`src/rtl/nrst_sequencer_if.sv`:
```
// Sequencer status/control bundle: SW reset request in, sequenced resets and status out.
// The master side is the sequencer; the slave side is the reset consumer or observer.
interface nrst_sequencer_if #(
    parameter int NUM_OUTS = 3
);
    logic                srst_i;
    logic [NUM_OUTS-1:0] nrst_o;
    logic                done_o;
    logic [1:0]          state_o;

    modport master (
        input  srst_i,
        output nrst_o,
        output done_o,
        output state_o
    );

    modport slave (
        output srst_i,
        input  nrst_o,
        input  done_o,
        input  state_o
    );
endinterface

```
`src/rtl/nrst_sequencer.sv`:
```
// Reset sequencer: sync NRST_I, hold HOLD_CYCLES, release NRST_O bits STEP_CYCLES apart; all outputs are flops.
// No backpressure; define RST_SEQ_SW_RESET_EN to let a synchronous SRST_I request re-run the hold/release sequence.
module nrst_sequencer #(
    parameter int STAGES      = 2,
    parameter int NUM_OUTS    = 3,
    parameter int HOLD_CYCLES = 4,
    parameter int STEP_CYCLES = 3
) (
    input  logic             CLK_I,
    input  logic             NRST_I,
    nrst_sequencer_if.master bus
);
    localparam int MAXC = (HOLD_CYCLES > STEP_CYCLES) ? HOLD_CYCLES : STEP_CYCLES;
    localparam int CW   = $clog2(MAXC + 1);
    localparam int IW   = $clog2(NUM_OUTS + 1);

    localparam logic [CW-1:0] HOLD_C = CW'(HOLD_CYCLES);
    localparam logic [CW-1:0] STEP_C = CW'(STEP_CYCLES);
    localparam logic [IW-1:0] LAST_I = IW'(NUM_OUTS);

    typedef enum logic [1:0] {
        SYNC    = 2'd0,
        HOLD    = 2'd1,
        RELEASE = 2'd2,
        RUN     = 2'd3
    } state_t;

    logic [STAGES-1:0]   sync_q,  sync_d;
    state_t              state_q, state_d;
    logic [CW-1:0]       cnt_q,   cnt_d;
    logic [IW-1:0]       idx_q,   idx_d;
    logic [NUM_OUTS-1:0] nrst_q,  nrst_d;
    logic                done_q,  done_d;

    logic [CW-1:0]       cnt_inc;
    logic                synced;
    logic                sw_req;

    assign synced  = sync_q[STAGES-1];
    // Saturating increment: the counter is cleared on every release, so it never
    // needs to wrap, and holding at all-ones keeps a stuck count harmless.
    assign cnt_inc = (cnt_q == {CW{1'b1}}) ? cnt_q : cnt_q + 1'b1;

`ifdef RST_SEQ_SW_RESET_EN
    // In SYNC the synchronized board reset still owns the sequence.
    assign sw_req = bus.srst_i && (state_q != SYNC);
`else
    logic unused_srst;
    assign unused_srst = bus.srst_i;
    assign sw_req      = 1'b0;
`endif

    always_comb begin
        sync_d  = {sync_q[STAGES-2:0], 1'b1};
        state_d = state_q;
        cnt_d   = cnt_q;
        idx_d   = idx_q;
        nrst_d  = nrst_q;
        done_d  = done_q;

        unique case (state_q)
            SYNC: begin
                // The edge that first sees the synced release is also the first hold count.
                if (synced) begin
                    if (HOLD_C == CW'(1)) begin
                        nrst_d[0] = 1'b1;
                        idx_d     = IW'(1);
                        cnt_d     = '0;
                        state_d   = RELEASE;
                    end else begin
                        cnt_d   = CW'(1);
                        state_d = HOLD;
                    end
                end
            end
            HOLD: begin
                if (cnt_inc == HOLD_C) begin
                    nrst_d[0] = 1'b1;
                    idx_d     = IW'(1);
                    cnt_d     = '0;
                    state_d   = RELEASE;
                end else begin
                    cnt_d = cnt_inc;
                end
            end
            RELEASE: begin
                if (idx_q == LAST_I) begin
                    done_d  = 1'b1;
                    cnt_d   = '0;
                    state_d = RUN;
                end else if (cnt_inc == STEP_C) begin
                    for (int k = 0; k < NUM_OUTS; k++) begin
                        if (IW'(k) == idx_q) begin
                            nrst_d[k] = 1'b1;
                        end
                    end
                    idx_d = idx_q + 1'b1;
                    cnt_d = '0;
                end else begin
                    cnt_d = cnt_inc;
                end
            end
            RUN: begin
                state_d = RUN;
            end
            default: begin
                state_d = SYNC;
            end
        endcase

        // While the request stays high this re-enters HOLD every edge with the count at zero.
        if (sw_req) begin
            nrst_d  = '0;
            done_d  = 1'b0;
            cnt_d   = '0;
            idx_d   = '0;
            state_d = HOLD;
        end
    end

    always_ff @(posedge CLK_I or negedge NRST_I) begin
        if (!NRST_I) begin
            sync_q  <= '0;
            state_q <= SYNC;
            cnt_q   <= '0;
            idx_q   <= '0;
            nrst_q  <= '0;
            done_q  <= 1'b0;
        end else begin
            sync_q  <= sync_d;
            state_q <= state_d;
            cnt_q   <= cnt_d;
            idx_q   <= idx_d;
            nrst_q  <= nrst_d;
            done_q  <= done_d;
        end
    end

    assign bus.nrst_o  = nrst_q;
    assign bus.done_o  = done_q;
    assign bus.state_o = state_q;
endmodule
```
`src/flat_wrapper.sv`:
```
// flat-port wrapper written by rule: the top's interface ports become plain ports
module nrst_sequencer_flat 
#(
    parameter int STAGES      = 2,
    parameter int NUM_OUTS    = 3,
    parameter int HOLD_CYCLES = 4,
    parameter int STEP_CYCLES = 3
)
  (CLK_I, NRST_I, bus_srst_i, bus_nrst_o, bus_done_o, bus_state_o);
  nrst_sequencer_if #(.NUM_OUTS(NUM_OUTS)) bus_i ();
  input  logic CLK_I;
  input  logic NRST_I;
  input wire logic [$bits(bus_i.srst_i)-1:0] bus_srst_i;
  output wire logic [$bits(bus_i.nrst_o)-1:0] bus_nrst_o;
  output wire logic [$bits(bus_i.done_o)-1:0] bus_done_o;
  output wire logic [$bits(bus_i.state_o)-1:0] bus_state_o;
  assign bus_i.srst_i = bus_srst_i;
  assign bus_nrst_o = bus_i.nrst_o;
  assign bus_done_o = bus_i.done_o;
  assign bus_state_o = bus_i.state_o;
  nrst_sequencer #(.STAGES(STAGES), .NUM_OUTS(NUM_OUTS), .HOLD_CYCLES(HOLD_CYCLES), .STEP_CYCLES(STEP_CYCLES)) u_core (.CLK_I(CLK_I), .NRST_I(NRST_I), .bus(bus_i));
endmodule
```
`config.mk`:
```
export PLATFORM = ihp-sg13g2
export DESIGN_NAME = nrst_sequencer_flat
export DESIGN_NICKNAME = d
export VERILOG_FILES = /design/src/rtl/nrst_sequencer_if.sv /design/src/rtl/nrst_sequencer.sv /design/src/flat_wrapper.sv
export SDC_FILE = /design/constraint.sdc
export NUM_CORES = 1
export LEC_CHECK = 0
export BUFFER_PORTS_ARGS = -buffer_cell sg13g2_buf_4
export CAP_MARGIN = 20
export CELL_PAD_IN_SITES_DETAIL_PLACEMENT = 0
export CELL_PAD_IN_SITES_GLOBAL_PLACEMENT = 1
export CORE_AREA = 25 25 88 91
export DETAILED_ROUTE_END_ITERATION = 8
export DIE_AREA = 0 0 113 116
export PLACE_DENSITY = 0.54
export SETUP_SLACK_MARGIN = 0.5
export SYNTH_ARGS = -nofsm -noshare
export SYNTH_HDL_FRONTEND = slang
export SYNTH_SLANG_ARGS = --single-unit
export TNS_END_PERCENT = 30
```
`constraint.sdc`:
```
create_clock -name CLK_I -period 2.35 [get_ports CLK_I]
set_input_delay 0.47 -clock CLK_I [delete_from_list [all_inputs] [get_ports CLK_I]]
set_output_delay 0.47 -clock CLK_I [all_outputs]
set_load 0.005 [all_outputs]
```
# After elaboration in Yosys (flattened, before gate mapping)
# Index checks and enable logic that the tools add are counted.
[classes]
n_addsub = 2
eq_ne = 15
n_mux = 19
bitwise_logic = 1
n_reduce_logical = 11
[op_table]
columns = ["cell", "count"]
rows = [
  ["two-way mux 3 bit", 5],
  ["two-way mux 2 bit", 6],
  ["AND reduction 4 bit", 3],
  ["!= test 2 x 1 -> 1 bit (second input constant)", 5],
  ["case mux 3 bit (3 select lines)", 1],
  ["case mux 2 bit (4 select lines)", 1],
  ["equality test 2 bit (second input constant)", 3],
  ["equality test 3 bit (second input constant)", 2],
  ["AND reduction 5 bit", 1],
  ["zero test 2 bit", 2],
  ["two-way mux 1 bit", 4],
  ["case mux 2 bit (2 select lines)", 1],
  ["AND reduction 2 bit", 2],
  ["adder 3 x 1 -> 3 bit (second input constant)", 1],
  ["equality test 3 x 2 -> 1 bit (second input constant)", 1],
  ["AND reduction 3 bit", 1],
  ["nonzero test 3 bit", 1],
  ["adder 2 x 1 -> 2 bit (second input constant)", 1],
  ["equality test 1 x 2 -> 1 bit (first input constant)", 1],
  ["equality test 2 x 1 -> 1 bit (second input constant)", 1],
  ["equality test 2 bit (first input constant)", 1],
  ["!= test 2 bit (second input constant)", 1],
  ["case mux 1 bit (2 select lines)", 1],
  ["nonzero test 2 bit", 1],
  ["NOT 1 bit", 1],
]
[word_totals]
ff_bits = 13
in_bits = 3
output_inout_bits = 6
wordCells = 56

# Depth between registers and ports, before layout
[depth]
ltp_word = 6
ltp_mapped = 5
mapped_depth_nobuf = 4

# Least setup slack after synthesis
# OpenSTA, ideal clock, no wires.
[synth_timing]
path_kind = "reg-to-reg"
from = "register u_core.state_q[0], in the netlist u_core.bus.state_o[0]"
to = "register u_core.nrst_q[0], in the netlist u_core.bus.nrst_o[0]"
setup_time_ps = 115
arrival_time_ps = 689
t_required_ps = 2235
setup_slack_ps = 1546
stages_incl_launch_ff = 5
n_path_buf = 0
synth_period_minus_slack_ps = 804
path_cell_list = "dfrbpq_1 -> nand2b_2 -> or4_1 -> a21oi_1 -> or2_1"
[synth_between]
elab_chain_len = 3
elab_cells_between_ends = 9
cone_classes = "6 x eq/ne; 1 x mux; 2 x reduce/logical"
[synth_rtl]
columns = ["item", "line", "text"]
rows = [
  ["start, declared", "nrst_sequencer.sv:29", "state_t state_q, state_d;"],
  ["start signal, assigned", "nrst_sequencer.sv:131", "state_q <= state_d;"],
  ["equality test 2 bit / equality test 2 x 1 -> 1 bit (equally long branches)", "nrst_sequencer.sv:61", "unique case (state_q)"],
  ["!= test 2 bit (no line) (tied with other cells)", "--", ""],
  ["AND reduction 5 bit (no line)", "--", ""],
  ["end signal, assigned", "nrst_sequencer.sv:134", "nrst_q <= nrst_d;"],
  ["end, declared", "nrst_sequencer.sv:32", "logic [NUM_OUTS-1:0] nrst_q, nrst_d;"],
]
# Several ways; a longest one is shown, not always the timed one.
# A chain may end at the register's enable or synchronous reset.

# Final worst setup path
[layout_timing]
from = "register u_core.state_q[0], in the netlist u_core.bus.state_o[0]"
to = "output bus_state_o[0]"
[layout_rtl]
columns = ["item", "line", "text"]
rows = [
  ["end, declared", "flat_wrapper.sv:16", "output wire logic [$bits(bus_i.state_o)-1:0] bus_state_o;"],
]
# No word-level cell between the ends.

==> results.toml <==
[outcome]
run_status = "complete, no violations"

[clocking]
tritoncts.num_buffers = 3
worst_skew_pair.late_latency_ps = 170
clk_pin_slew_worst_paths_ps = 70
cts.sink_count = 13
clockBufferDepth = 2
cts_tree = "built"
clk_tree_root_cell = "buf_2"
cts_post_setup_buffers_inserted = 0
post_cts_resize_count = 0
htree_levels = 1
cts_hold_buffers = 0

[detailed_routing]
routed_wl_mm = 1.76
detailroute.via_count = 458
drt_pre_antenna_iters = 4
detail_route.vias_per_cell = 5.95
drc = 0
route.metal3.wl_microns = 715
metal4_length_microns = 24
dr.max_layer_used = "Metal4"
metal2_length_mm = 1.02
drt.antenna.violating_nets = 0
dr.first_iter.drc_count = 8
drt-wirelength-per-cell_microns = 22.9

[die]
core-area_sq_mm = 0.00401
dieArea_sq_mm = 0.0131
num_tap_cells = 0
floorplan.rows = 17
die_extent_in_y_microns = 116
die_width_microns = 113
floorplan.initialDensity_pct = 28.1
i_o_pin_count = 9

[sta]
timing_max_transition_violations_final = 0
unrepaired_setup_endpoints_after_global_routing = "no"
final_worst_setup_slack_ps = 1300
setup_violations = 0
timing.hold.ws_ps = 204
maxSlewHeadroom_pct = 91.2
hold_viol_final = 0
fin_skew_ps = 3.51
worst_pin_slew_ps = 221
fin_tns_setup_ps = 0
timing.fmax_mhz = 953
fraction_of_the_cycle_the_final_worst_path_needs_pct = 44.6
post_layout_minimum_cycle_time_ps = 1050
drv_fanout = 0

[layout]
num_antenna_cells = 0
post_route_cells_drive_above_1_share_pct = 15.6
finalInstanceArea_sq_mm = 0.00125
layout.nets = 81
areaGrowthSynthToFinish_pct = 11.1

[global_route]
grt_antenna_before_repair = 0
grtUsageTotal_pct = 2.10
grt_first_pass_wirelength_mm = 2.98
via_count_of_the_first_global_routing_pass = 491
maximum_number_of_pins_on_one_net_before_global_route_repair = 9
global_route.overflow_total = 0

[critical_path]
timing.critical_path.arrival_ps = 580
timing.rr.start = "u_core.cnt_q[0]$_DFFE_PN0P_"
critPathKind = "flip-flop to output port"
critical_path_cell_by_cell = "buf_4"
worst_ep_required_time_ps = 1880
cp_slowest_cell = "dfrbpq_1"
crit_path_start_kind = "flip-flop"
crit_buf_inv = 1
path_delay_family = "flip-flops"
crit_path_end_kind = "output port"
cpPeakStageDelay_ps = 270
crit_path_start = "u_core.bus.state_o[0]$_DFFE_PN0P_"
crit_path_max_fanout = 8

[run]
max-cap-violations = 0

[pwr]
totalPowerFinal_mw = 0.607
worst_vdd_rail_ir_drop_mv = 1.77
total_leakage_power_nw = 178
pwr_density_mw_per_mm2 = 485

[logic_synthesis]
postSynthCellCount = 65
ys.warnings.count = 1
yosys_register_bits = 13
unique_cell_type_count_in_the_yosys_netlist = 22
post_synth_main_area_contributors = "dfrbpq_1 (57%), o21ai_1 (6.4%), a21oi_1 (4.8%)"
area_share_of_the_largest_cell_type_after_synthesis_pct = 56.5
netlist.top_cell.by_area = "dfrbpq_1"
synth_sequential_area_ratio_pct = 56.5
post_synth.cell_area_avg_sq_um = 17.3
synthesis.nets = 68
post_syn_area_sq_mm = 0.00113

[worst_hold_path]
hp-class = "flip-flop to flip-flop"
holdCritStartpoint = "u_core.sync_q[0]$_DFF_PN0_"

[place]
gp_congestion = 0.473
dp_hpwl_mm = 1.33
portBuffers = 7
detailed_place.area_sq_mm = 0.00122
dp_worst_setup_slack_ps = 1380
report_power, final:
group	switching, mW	internal (mW)
registers	0.0341	0.368
clock network	0.0453	0.0270
logic	0.0619	0.0709
metal layers:
metal | GRT usage (%) | vias to the layer above
Metal5 | 0 | -
Metal4 | 0 | 0
Metal3 | 2.94 | 4
Metal2 | 5.73 | 197
Metal1 | - | 257
sequential cells by signal, indices dropped and copies added (netlist names):
register	flops
u_core.cnt_q	3
u_core.bus.done_o	1
u_core.bus.state_o	2
u_core.idx_q	2
u_core.sync_q	2
u_core.bus.nrst_o	3
area by class of cell:
cell class,instances,area [sq um]
fillers,264,2760
flip-flops and latches,13,637
multi-input cells,46,435
repair buffers,10,123
clock buffers,3,27.2
inverters,3,16.3
tie cells,1,7.26
clock inverters,1,5.44
worst paths after layout:
| kind | endpoint | slack, ps | depth (start not counted) |
|---|---|---|---|
| worst min-delay path | u_core.sync_q[1]$_DFF_PN0_ | 200 | 0 |
| worst min register to register | u_core.sync_q[1]$_DFF_PN0_ | 200 | 0 |
| worst max register to register | u_core.cnt_q[0]$_DFFE_PN0P_ | 1360 | 5 |
| worst max-delay path | bus_state_o[0] | 1300 | 1 |
| max in group asynchronous | u_core.cnt_q[1]$_DFFE_PN0P_ | 1600 | 2 |
| min in group asynchronous | u_core.bus.nrst_o[0]$_DFFE_PN0P_ | 500 | 1 |
cell usage after synthesis:
master and number:
and2_1 1, tiehi 1, nand3_1 1, nor2b_1 1, or4_1 1, o21ai_1 8, nor4_1 2, nand2b_1 4
nand3b_1 1, a22oi_1 3, or2_1 4, nor3_1 1, buf_1 1, nor2_1 6, dfrbpq_1 13, a21oi_1 6
buf_8 1, nand2b_2 1, inv_1 3, a21o_1 2, nor2b_2 1, nand2_1 3
layout by cell type (no fill, tap or decap), types with 3 or more instances in the layout:
cell / netlist / final
dfrbpq_1: 13 / 13
o21ai_1: 8 / 8
buf_4: 0 / 7
a21oi_1: 6 / 6
nor2_1: 6 / 6
nand2b_1: 4 / 4
or2_1: 4 / 4
inv_1: 3 / 4
nand2_1: 3 / 3
a22oi_1: 3 / 3
buf_2: 0 / 3
buf_1: 1 / 3
through the flow:
stage               cells  util, %
finish                 77     31.2
detailed placement     73     30.4
floorplan              65        -
CTS                    77     31.2
global placement       73     30.4
global route           77     31.2
kinds of logic after synthesis:
logic type	Yosys count	share of synthesized area, %
and+or+nand+nor	27	22.2
AOI/OAI and AO/OA	19	16.4
DFF	13	56.5
buffers and inverters	5	4.19
other	1	0.644
Note: power is estimated with default switching activity, not from simulation.
